==> src/rtl/serial_frame_tx.sv <==
// serial_frame_tx
//   Parallel-to-serial frame transmitter. Each accepted word is sent on a
//   single idle-high line as: "001" preamble, payload MSB-first, optional
//   even-parity bit, then GAP_BITS forced idle-high bit times. The preamble
//   lets a downstream "001" detector find the frame start.
//
// Parameters
//   DATA_W    payload width (2..32)
//   PARITY_EN 1 = append even-parity bit, 0 = none
//   GAP_BITS  idle-high bit times after each frame (0..15)
//
// Ports
//   clk        clock, rising edge
//   rst        synchronous active-high reset
//   tx_valid   tx_data holds a word to send
//   tx_data    payload word
//   tx_ready   word accepted this cycle if tx_valid is also high (IDLE only)
//   s_out      registered serial line, idle = 1
//   busy       frame in progress
//   frame_done one-cycle pulse while s_out carries the last frame bit
module serial_frame_tx #(
  parameter int DATA_W    = 8,
  parameter int PARITY_EN = 1,
  parameter int GAP_BITS  = 2
) (
  input  logic              clk,
  input  logic              rst,
  input  logic              tx_valid,
  input  logic [DATA_W-1:0] tx_data,
  output logic              tx_ready,
  output logic              s_out,
  output logic              busy,
  output logic              frame_done
);

  localparam int CNT_W = 6;
  localparam logic [CNT_W-1:0] LAST_DATA    = CNT_W'(DATA_W - 1);
  localparam logic [CNT_W-1:0] LAST_DATA_M1 = CNT_W'(DATA_W - 2);
  localparam logic [CNT_W-1:0] LAST_GAP     = CNT_W'((GAP_BITS > 0) ? GAP_BITS - 1 : 0);

  typedef enum logic [2:0] {
    IDLE = 3'd0,
    PRE0 = 3'd1,
    PRE1 = 3'd2,
    PRE2 = 3'd3,
    DATA = 3'd4,
    PAR  = 3'd5,
    GAP  = 3'd6
  } state_t;

  state_t             state_q, state_d;
  logic [DATA_W-1:0]  shreg_q, shreg_d;
  logic               par_q, par_d;
  logic [CNT_W-1:0]   cnt_q, cnt_d;
  logic               s_out_q, s_out_d;
  logic               fd_q, fd_d;

  // State register; s_out is registered so the state names the bit
  // currently on the line and the comb logic computes the next one.
  always_ff @(posedge clk) begin
    if (rst) begin
      state_q <= IDLE;
      shreg_q <= '0;
      par_q   <= 1'b0;
      cnt_q   <= '0;
      s_out_q <= 1'b1;
      fd_q    <= 1'b0;
    end else begin
      state_q <= state_d;
      shreg_q <= shreg_d;
      par_q   <= par_d;
      cnt_q   <= cnt_d;
      s_out_q <= s_out_d;
      fd_q    <= fd_d;
    end
  end

  always_comb begin
    state_d = state_q;
    shreg_d = shreg_q;
    par_d   = par_q;
    cnt_d   = cnt_q;
    s_out_d = 1'b1;
    fd_d    = 1'b0;
    case (state_q)
      IDLE: begin
        // tx_ready is 1 whenever IDLE is held outside reset.
        if (tx_valid) begin
          state_d = PRE0;
          shreg_d = tx_data;
          par_d   = ^tx_data;
          cnt_d   = '0;
          s_out_d = 1'b0;
        end
      end
      PRE0: begin
        state_d = PRE1;
        s_out_d = 1'b0;
      end
      PRE1: begin
        state_d = PRE2;
        s_out_d = 1'b1;
      end
      PRE2: begin
        state_d = DATA;
        s_out_d = shreg_q[DATA_W-1];
        shreg_d = {shreg_q[DATA_W-2:0], 1'b0};
        cnt_d   = '0;
      end
      DATA: begin
        if (cnt_q == LAST_DATA) begin
          cnt_d = '0;
          if (PARITY_EN != 0) begin
            state_d = PAR;
            s_out_d = par_q;
            fd_d    = 1'b1;
          end else if (GAP_BITS != 0) begin
            state_d = GAP;
          end else begin
            state_d = IDLE;
          end
        end else begin
          s_out_d = shreg_q[DATA_W-1];
          shreg_d = {shreg_q[DATA_W-2:0], 1'b0};
          cnt_d   = cnt_q + CNT_W'(1);
          // Without parity the final payload bit is the last frame bit.
          if ((PARITY_EN == 0) && (cnt_q == LAST_DATA_M1)) fd_d = 1'b1;
        end
      end
      PAR: begin
        cnt_d   = '0;
        state_d = (GAP_BITS != 0) ? GAP : IDLE;
      end
      GAP: begin
        if (cnt_q == LAST_GAP) begin
          state_d = IDLE;
          cnt_d   = '0;
        end else begin
          cnt_d = cnt_q + CNT_W'(1);
        end
      end
      default: begin
        // Unused encoding: fall back to a clean idle line.
        state_d = IDLE;
        shreg_d = '0;
        cnt_d   = '0;
      end
    endcase
  end

  assign tx_ready   = (state_q == IDLE) && !rst;
  assign busy       = (state_q != IDLE) && !rst;
  assign s_out      = s_out_q;
  assign frame_done = fd_q;

endmodule

==> config.mk <==
export PLATFORM = ihp-sg13g2
export DESIGN_NAME = serial_frame_tx
export DESIGN_NICKNAME = d
export VERILOG_FILES = /design/src/rtl/serial_frame_tx.sv
export SDC_FILE = /design/constraint.sdc
export NUM_CORES = 1
export LEC_CHECK = 0
export BUFFER_PORTS_ARGS = -buffer_cell sg13g2_buf_2
export CAP_MARGIN = 15
export CORE_UTILIZATION = 52
export CTS_CLUSTER_DIAMETER = 100
export CTS_CLUSTER_SIZE = 6
export DETAILED_ROUTE_END_ITERATION = 12
export PLACE_DENSITY_LB_ADDON = 0.3
export SYNTH_ARGS = -nofsm -noshare
export SYNTH_HDL_FRONTEND = slang
export SYNTH_SLANG_ARGS = --single-unit
export TNS_END_PERCENT = 1
==> constraint.sdc <==
create_clock -name clk -period 1.2 [get_ports clk]
set_input_delay 0.24 -clock clk [delete_from_list [all_inputs] [get_ports clk]]
set_output_delay 0.24 -clock clk [all_outputs]
set_load 0.05 [all_outputs]
# Yosys cells after proc, flatten, opt, wreduce, memory -nomap -nowiden
# Index checks and enable logic that the tools add are counted.
dict set report op_classes {
  n_mux 15
  eq_ne 12
  n_bitwise 3
  reduce_logical 13
  n_addsub 1
}
# op n
set op_table {}
lappend op_table {{8-bit one-hot mux with 4 select lines} 1}
lappend op_table {{6-bit one-hot mux with 4 select lines} 1}
lappend op_table {{3-bit one-hot mux with 7 select lines} 1}
lappend op_table {{6-bit two-way mux} 3}
lappend op_table {{8-bit two-way mux} 2}
lappend op_table {{3-bit == test, second input constant} 3}
lappend op_table {{3-bit two-way mux} 3}
lappend op_table {{2-bit != test, second input constant} 4}
lappend op_table {{8-bit XOR reduction} 1}
lappend op_table {{6-bit by 1-bit adder with 6-bit output, second input constant} 1}
lappend op_table {{3-bit by 2-bit == test with 1-bit output, second input constant} 2}
lappend op_table {{6-bit by 1-bit == test with 1-bit output, second input constant} 1}
lappend op_table {{6-bit by 3-bit == test with 1-bit output, second input constant} 1}
lappend op_table {{3-bit AND reduction} 2}
lappend op_table {{1-bit one-hot mux with 4 select lines} 1}
lappend op_table {{2-bit AND reduction} 2}
lappend op_table {{2-bit OR reduction} 2}
lappend op_table {{4-bit OR reduction} 1}
lappend op_table {{3-bit by 1-bit == test with 1-bit output, second input constant} 1}
lappend op_table {{3-bit zero test} 1}
lappend op_table {{1-bit two-way mux} 3}
lappend op_table {{1-bit NOT} 3}
lappend op_table {{3-bit nonzero test} 1}
lappend op_table {{1-bit logical AND} 2}
lappend op_table {{1-bit zero test} 1}
dict set report totals {
  output_inout_bits 4
  input_bits 11
  word_cells 50
  ff_bits 20
}

# Longest topological paths before layout
# Gate-level depths: netlist (run 1).
dict set report logic_depth {
  depth_word 4
  mapped_depth 7
  ltp_nobuf 4
}

# Least setup slack after synthesis (run 1)
# Ideal clock, no wire load.
dict set report synth_timing {
  path_type {input port to output port}
  from {input rst}
  to {output busy}
  t_required_ps 960
  slack_ps 100
  path_buffers 2
  path_stages 3
  t_arrival_ps 860
  path_cell_list {buf_1 -> buf_1 -> nor2_1}
}
dict set report synth_via {
  elab_chain_cells 2
}
# item line_no
set synth_lines {}
lappend synth_lines {{start: declaration} 27} ;# input logic rst,
lappend synth_lines {{1-bit zero test} 152} ;# assign busy = (state_q != IDLE) && !rst;
lappend synth_lines {{1-bit logical AND} 152}
lappend synth_lines {{end: declaration} 32} ;# output logic busy,
# No other way between the ends.

# Final worst setup path (run 1)
dict set report layout_timing {
  from {register state_q[2]}
  to {output busy}
}
dict set report layout_via {
  elab_chain_cells 2
}
# item line_no
set layout_lines {}
lappend layout_lines {{start: declaration} 51} ;# state_t state_q, state_d;
lappend layout_lines {{start signal: assignment} 69} ;# state_q <= state_d;
lappend layout_lines {{3-bit nonzero test} 152}
lappend layout_lines {{1-bit logical AND} 152}
# No other way between the ends.

==> results of run 1 <==
-- cell families after synthesis --
logic type,share of synthesized area
buf+inv,0.0913
compound gates,0.208
xor+xnor,0.0487
other cells,0.00304
mux,0.0152
flops,0.411
simple gates,0.223
-- timing repair --
item                                   4_1_cts  5_1_grt
gates resized for setup                      0        3
setup endpoints to repair                    0        3
endpoints found under the hold margin        0        0
-- layer usage --
| metal | global-route usage | part of all wire | wire length [um] | vias up |
|---|---|---|---|---|
| Metal1 | - | - | - | 633 |
| Metal2 | 0.161 | 0.52 | 2130 | 568 |
| Metal3 | 0.0819 | 0.41 | 1690 | 67 |
| Metal4 | 0.00464 | 0.076 | 313 | 0 |
| Metal5 | 0 | 0 | 0 | - |
-- worst paths after layout --
kind | from | depth (start not counted) | slack, ns | to
hold / removal | rst | 2 | 0.23 | shreg_q[6]
hold reg to reg | cnt_q[5] | 2 | 0.35 | cnt_q[5]
setup / recovery | state_q[2] | 4 | 0.08 | busy
setup reg to reg | state_q[0] | 5 | 0.11 | shreg_q[7]
-- flip-flops by register name (all words and copies together), names as in the netlist --
signal,flops
cnt_q,6
frame_done,1
par_q,1
s_out,1
shreg_q,8
state_q,3
-- cell usage after synthesis (all sizes together), types with 3 or more instances --
| master | instances | share of area |
|---|---|---|
| nor4 | 3 | 0.014 |
| and2 | 6 | 0.023 |
| a21o | 4 | 0.021 |
| xnor2 | 8 | 0.049 |
| o21ai | 15 | 0.057 |
| a21oi | 9 | 0.034 |
| inv | 12 | 0.028 |
| nor2 | 17 | 0.053 |
| nand2 | 6 | 0.018 |
| nor3 | 4 | 0.018 |
| nand2b | 4 | 0.015 |
| nand3 | 8 | 0.030 |
| dfrbpq | 20 | 0.41 |
| buf | 12 | 0.063 |
| a22oi | 9 | 0.041 |
| a221oi | 9 | 0.055 |
-- layout make-up --
| class | count | area share |
|---|---|---|
| Inverter | 12 | 0.0254 |
| Clock buffer | 5 | 0.0172 |
| Tie cell | 20 | 0.0549 |
| Sequential cell | 20 | 0.371 |
| Multi-Input combinational cell | 114 | 0.450 |
| Timing Repair Buffer | 26 | 0.0817 |
-- metrics by stage --
stage                      util  power, mW  hold WS [ns]  worst slack, ns   TNS, ns
final                     0.612       1.72         0.229           0.0839         0
after global routing      0.612       1.80         0.210         -0.00206  -0.00206
after CTS                 0.610       1.71         0.223           0.0257         0
after detailed placement  0.599       1.49         0.337            0.113         0
after global placement    0.599       1.48         0.329            0.156         0
after floorplan               -       1.42         0.278            0.100         0
-- critical path, stage by stage (launching register included) --
cell	delay, ns
dfrbpq_1	0.25
nor3_2	0.13
buf_1	0.12
nor2_1	0.04
buf_2	0.14
-- report_power, final --
| part | switching, mW | internal [mW] | total [mW] |
|---|---|---|---|
| logic | 0.261 | 0.163 | 0.424 |
| clock network | 0.146 | 0.0830 | 0.229 |
| registers | 0.0512 | 1.01 | 1.06 |
-- cell usage in the layout, fill, tap and decap left out --
| cell | n |
|---|---|
| nor2_1 | 16 |
| nor2b_1 | 1 |
| inv_1 | 11 |
| nand3_1 | 8 |
| nand3b_1 | 2 |
| dfrbpq_1 | 19 |
| or2_1 | 2 |
| nor3_2 | 2 |
| nor2_2 | 1 |
| a21oi_1 | 9 |
| buf_2 | 20 |
| nand2_1 | 6 |
| o21ai_1 | 15 |
| or4_1 | 1 |
| and3_1 | 1 |
| and4_1 | 2 |
| a22oi_1 | 9 |
| nor4_1 | 3 |
| buf_1 | 11 |
| or3_1 | 1 |
| nor3_1 | 2 |
| xnor2_1 | 8 |
| a21o_1 | 4 |
| inv_2 | 1 |
| dfrbpq_2 | 1 |
| nand2b_1 | 4 |
| and2_1 | 6 |
| mux2_1 | 2 |
| a221oi_1 | 9 |
| tiehi | 20 |
==> results.md, run 1 <==
- Post-synth top flop: dfrbpq_1
- Sink Count: 20
- Register area share after synthesis: 0.411
- Nets: 210
- Placed Cells: 192
- Pwr dens: ~650 mW/mm2
- Post-DP HPWL: 3.26 mm
- Synth cell types: 31
- Vias in the first global route: 1204
- Via count: 1268
- # diodes: 0
- Hold Crit Class: input pin to flop
- Max-slew violation count: 0
- P&R area growth vs syn: 10.8%
- Mean Syn Cell Area: 15.0 um2
- Worst slew margin relative to its limit: 0.871
- Critical Path End Type: primary output
- FF+latch count, synth: 20
- Post-Synthesis Cell Area: 0.00239 mm2
- Routed WL per cell: 21.0 um
- FMAX: 0.896 GHz
- DR pass1 iterations: 4
- Status: finished, final reports clean
- Max-Cap Viols: 0
- Clk Latency, worst-skew pair: 0.20 ns
- Die X: 103 um
- Tcrit/Tclk final: 0.930
- Critical path data arrival time: a little under 0.9 ns
- Final setup fails: 0
- Antenna viol nets, final: 0
- Setup bufs post-CTS: 0
- Total CTS buffers: 5
- Sequential cell area: 982 um2
- CP Launch Type: flop
- Critical Path Fanout Max: 7
- Shortest period the worst path allows: 1.12 ns
- Max-fanout violation count: 0
- Clock slew at reported path FFs: 0.06 ns
- Gr usage total: 0.0590
- Multi-input logic area: 0.00119 mm2
- # IOs: 15
- CTS tree: done
- Row cnt: 17
- Area after DPL: 0.00259 mm2
- Clk buf depth: 2
- Finished Layout Cells: approximately 200
- Post-layout instance area: 0.00264 mm2
- WP data required: 0.96 ns
- N_taps: 0
- Post-DR vias/cell: 6.44
- CORE AREA: 0.00432 mm2
- Die Footprint: 0.0106 mm2
- Hold_buf cts: 0
- Grt ovf: 0
- CTS H-tree lvls: 2
- DRC: 0
- Synth Instances: 159
- Clk_skew: 0.00773 ns
- FILL cells: 218
- Die height: just over 100 um
- Share of cells above drive strength 1: 0.127
- Largest net degree at the start of global routing: 9
- Root buf cell: buf_2
- First-pass GRT wire length: 6.88 mm
- Synth warn: 1
- Initial antenna violation count: 0
- Routed wire length: 4.14 mm
- DR iter-0 viols: 136
- CP Class: flop to primary output
- LEAKAGE: 118 nW
- IR drop worst, VDD: 5.99 mV
- Hold Fails Final Rpt: 0
- Initial Utilization: 0.553
- Port Buf Inserts: 14
- Routability cong.: 0.439
- Worst slew pin tran: roughly 0.32 ns
Power figures use the tool's default switching activity.
==> inputs of run 2 (changes only) <==
- CTS_BUF_LIST: default -> sg13g2_buf_4
==> run 2 against run 1 <==
Compared with the run above:
- global-route usage hardly changed
- sequential power hardly changed
- non-clock buffer count stayed put
- clock power is 31% higher
- critical endpoint unchanged
- combinational power hardly changed
- hold slack better by 0.012 ns
- sequential share of layout area is 0.42 points lower
- critical path depth stayed put
- maximum frequency is 0.91% higher
- worst setup slack better by 0.010 ns
- largest power group unchanged
- first-iteration DRC count is 26% lower
==> results.md, run 2 (synthesis results as in run 1) <==
- CORE AREA: 0.00432 mm2
- Clk buf depth: 2
- Gr usage total: 0.0595
- Post-DP HPWL: 3.26 mm
- Finished Layout Cells: a little under 200
- First-pass GRT wire length: between 6 and 7 mm
- Nets: 210
- Critical Path End Type: primary output
- WL Metal3: 1.70 mm
- Unrepaired setup endpoints after global routing: false
- Post-DR vias/cell: approximately 6.3
- Final setup TNS: 0 ns
- Hold Crit Class: input pin to flop
- Clock slew at reported path FFs: 0.04 ns
- DR pass1 iterations: 4
- Routed wire length: 4.18 mm
- Tcrit/Tclk final: 0.922
- DR iter-0 viols: 100
- Power, Total: 1.79 mW
- Post-layout instance area: between 0.002 and 0.003 mm2
- Critical path data arrival time: 0.87 ns
- Commonest non-fill, non-tap cells in the layout: dfrbpq_1 (20), tiehi (20), nor2_1 (16)
- Largest net degree at the start of global routing: 9
- Final setup fails: 0
- Antenna viol nets, final: 0
- IR drop worst, VDD: 6.48 mV
- DRC: 0
- Pwr dens: 672 mW/mm2
- WP data required: about 0.96 ns
- Setup slack at placement: around 0.11 ns
- CP Class: flop to primary output
- Vias in the first global route: between 1k and 1.5k
- Wire length on Metal2: 2.20 mm
- Number of flip-flops in the largest register: 8
- Final hold slack: 0.241 ns
- Crit path cell chain: nor3_2, buf_1, nor2_1, buf_2
- Shortest period the worst path allows: 1.11 ns
- Max-Cap Viols: 0
- Die X: between 100 and 150 um
- Row cnt: 17
- Largest registers: shreg_q: 8 flops, cnt_q: 6 flops, state_q: 3 flops
- Area after DPL: 0.00259 mm2
- Critical Path Fanout Max: 7
- Placed Cells: approximately 190
- Worst slew margin relative to its limit: 0.881
- LEAKAGE: 118 nW
- Initial antenna violation count: 0
- Port Buf Inserts: 14
- Initial Utilization: 0.553
- CP Launch Type: flop
- Sink Count: 20
- Worst slew pin tran: just under 0.3 ns
- CTS tree: done
- Clk_skew: about 0.0035 ns
- Max-fanout violation count: 0
- P&R area growth vs syn: 11.9%
- Fin worst setup slack: ~0.094 ns
- Max-slew violation count: 0
- Via count: 1239
- Slowest-stage cell, CP: dfrbpq_1
- # diodes: 0
- Clk Latency, worst-skew pair: 0.19 ns
- FILL cells: 215
- Biggest register: shreg_q
- # IOs: 15
- Share of cells above drive strength 1: 0.122
- Hold Fails Final Rpt: 0
- Status: finished, final reports clean
- Routability cong.: 0.439
- N_taps: 0
- Routed WL per cell: 21.2 um
- CTS H-tree lvls: 2
- Final core occ: 0.618
- Die height: 103 um
- FMAX: between 0.9 and 1 GHz
- Total CTS buffers: 5
- Metal4 wire len: between 200 and 300 um
- Crit-path max cell delay: between 0.2 and 0.3 ns
- Root buf cell: buf_4
- Die Footprint: 0.0106 mm2
- Grt ovf: 0
## run 2: path summary, 6_finish.rpt
kind | startpoint | end | slack, ns | cells past startpoint
setup / recovery | state_q[2] | busy | 0.09 | 4
setup reg to reg | state_q[1] | shreg_q[3] | 0.11 | 5
hold reg to reg | cnt_q[5] | cnt_q[5] | 0.34 | 2
hold / removal | rst | shreg_q[4] | 0.24 | 2
## run 2: what timing repair did
action,4_1_cts,5_1_grt
gates resized for setup,0,2
setup buffers,0,0
endpoints found under the setup margin,0,1
hold buffers,0,0
## run 2: power by group
| part | total, mW | switching (mW) | internal, mW |
|---|---|---|---|
| Combinational | 0.425 | 0.262 | 0.163 |
| Sequential | 1.07 | 0.0523 | 1.02 |
| Clock | 0.300 | 0.147 | 0.153 |
| Total | 1.79 | 0.461 | 1.33 |
## run 2: worst max-delay path, delay by kind of cell (launching register included)
kind	cells	cell delay, ns
flops	1	0.25
simple gates	2	0.17
buf+inv	2	0.26
## run 2: per-layer routing
layer / GRT usage / share of wire / vias to the layer above
Metal1: - / - / 637
Metal2: 0.165 / 0.53 / 550
Metal3: 0.0808 / 0.41 / 52
Metal4: 0.00464 / 0.066 / 0
Metal5: 0 / 0 / -
## run 2: area by class of cell
class / count / area, um2 / share of cell area
multi-input cells: 114 / 1190 / 0.445
flip-flops and latches: 20 / 980 / 0.367
repair buffers: 26 / 216 / 0.0809
tie cells: 20 / 145 / 0.0544
clock buffers: 5 / 72.6 / 0.0272
inverters: 12 / 67.1 / 0.0252
==> inputs of run 3 (changes only) <==
==> constraint.sdc (replaced) <==
create_clock -name clk -period 1.2 [get_ports clk]
set_input_delay 0.12 -clock clk [delete_from_list [all_inputs] [get_ports clk]]
set_output_delay 0.12 -clock clk [all_outputs]
set_load 0.05 [all_outputs]
==> run 3 against run 2 <==
Compared with the run above:
- highest routed layer unchanged
- total power down 1.2%
- first-iteration DRC count shrank 19%
- clock skew is essentially flat
- combinational power fell by 2%
==> results.md, run 3 (synthesis results as in run 1) <==
- Status: finished, final reports clean
- Die height: 103 um
- P_int: 1.33 mW
- DR iter-0 viols: 81
- Finished Layout Cells: 197
- Psw: roughly 0.44 mW
- Die X: 103 um
- Power, Total: 1.77 mW
- Crit path cell chain: buf_2, nor3_1, and2_1, buf_2
- Tcrit/Tclk final: 0.933
- Clk buf depth: 2
- Setup crit start: state_q[0]
- Hold Fails Final Rpt: 0
- Clock power frac: 0.164
- Via count: 1210
- Worst slew margin relative to its limit: 0.887
- # diodes: 0
- Vias in the first global route: approximately 1.2k
- Biggest register: shreg_q
- Crit-path max cell delay: 0.21 ns
- WL Metal3: 1.76 mm
- Commonest non-fill, non-tap cells in the layout: dfrbpq_1 (20), tiehi (20), nor2_1 (16), buf_2 (16), o21ai_1 (15)
- Post-DP HPWL: 3.23 mm
- FF-to-FF setup slack: between 0.1 and 0.15 ns
- WP data required: 1.08 ns
- Final setup fails: 0
- Pwr dens: 665 mW/mm2
- Antenna viol nets, final: 0
- # IOs: 15
- N_taps: 0
- Metal4 wire len: 89 um
- Worst path top cell family by delay: simple AND/OR/NAND/NOR gates
- Final setup TNS: 0 ns
- Clock slew at reported path FFs: 0.04 ns
- Sw Ratio: 0.250
- CP Launch Type: flop
- Critical path buffers and inverters: 2
- Shortest period the worst path allows: 1.12 ns
- Crit path depth: 4
- FILL cells: 230
- Routed WL per cell: 20.1 um
- Critical Path Fanout Max: 8
- Clk Latency, worst-skew pair: 0.18 ns
- Routability cong.: around 0.45
- Final hold slack: 0.0923 ns
- Fin worst setup slack: 0.0800 ns
- Routed wire length: around 4 mm
- Max-fanout violation count: 0
- Setup bufs post-CTS: 0
- Worst slew pin tran: 0.284 ns
- Hold Crit Class: input pin to flop
- DR pass1 iterations: 4
- Number of flip-flops in the largest register: 8
- Max-Cap Viols: 0
- Initial Utilization: 0.553
- Worst setup path end: tx_ready
- Nets: 210
- Sink Count: 20
- Worst R2R End: shreg_q[2]
- CP dominant cell by count: buf_2
- Largest net degree at the start of global routing: 9
- Grt ovf: 0
- LEAKAGE: 115 nW
- Gr usage total: 0.0577
- P&R area growth vs syn: 11.6%
- Max-slew violation count: 0
- Cts repair resizes: 0
- Initial antenna violation count: 0
- Final core occ: 0.617
- Root buf cell: buf_4
- First-pass GRT wire length: 6.89 mm
- Share of cells above drive strength 1: 0.122
- Largest registers: shreg_q: 8 flops, cnt_q: 6 flops, state_q: 3 flops
- Clk_skew: 0.00311 ns
- Area after DPL: 0.00259 mm2
- CTS H-tree lvls: 2
- Setup slack at placement: 0.143 ns
- Critical path data arrival time: 1.00 ns
- IR drop worst, VDD: 4.85 mV
- CP Class: flop to primary output
- Flop pwr share: 0.601
- Post-layout instance area: 0.00266 mm2
- FF-to-FF Start: state_q[1]
- Slowest-stage cell, CP: dfrbpq_1
- Wire length on Metal2: 2.12 mm
- Critical Path End Type: primary output
- Unrepaired setup endpoints after global routing: false
- Post-DR vias/cell: slightly above 6
- CTS tree: done
- Placed Cells: 192
- FMAX: 0.893 GHz
- Reg2Reg Depth: 5
- CORE AREA: 0.00432 mm2
- Row cnt: 17
- Logic gate share of total power: 0.235
- Hold_buf cts: 0
- Total CTS buffers: 5
- DRC: 0
- Port Buf Inserts: 14
- Die Footprint: 0.0106 mm2
==> run 3: changes by cell type in the layout (fill, tap and decap cells not counted) <==
| cell | before | now |
|---|---|---|
| buf_2 | 15 | 16 |
| nor3_1 | 2 | 3 |
| nor3_2 | 2 | 1 |
| buf_1 | 11 | 10 |
==> run 3: worst min-delay path by stage <==
| stage | start | end | slack [ns] | cells after the start |
|---|---|---|---|---|
| 6_report | rst | shreg_q[5] | 0.09 | 2 |
| 5_1_grt | rst | shreg_q[5] | 0.09 | 2 |
| 4_1_cts | rst | shreg_q[5] | 0.09 | 2 |
| 3_5_place_dp | rst | shreg_q[5] | 0.29 | 2 |
| 3_3_place_gp | rst | shreg_q[3] | 0.29 | 2 |
| 2_1_floorplan | tx_valid | state_q[0] | 0.27 | 2 |
==> run 3: final cells by class <==
cell class                      instances  area, um2  share of cell area
Sequential cell                        20        980               0.368
Tie cell                               20        145              0.0545
Clock buffer                            5       72.6              0.0272
Timing Repair Buffer                   26        218              0.0817
Multi-Input combinational cell        114       1180               0.443
Inverter                               12       67.1              0.0252
==> run 3: routing by layer <==
metal / vias to the layer above / share of wire / track usage
Metal5: - / 0 / 0
Metal4: 0 / 0.022 / 0.000464
Metal3: 25 / 0.44 / 0.0883
Metal2: 550 / 0.53 / 0.150
Metal1: 635 / - / -
==> run 3: power by group through the flow <==
stage / logic [mW] / registers [mW] / clock network, mW
floorplan: 0.361 / 1.06 / 0
global placement: 0.406 / 1.07 / 0
detailed placement: 0.409 / 1.07 / 0
CTS: 0.410 / 1.06 / 0.300
global route: 0.466 / 1.07 / 0.329
finish: 0.416 / 1.06 / 0.291
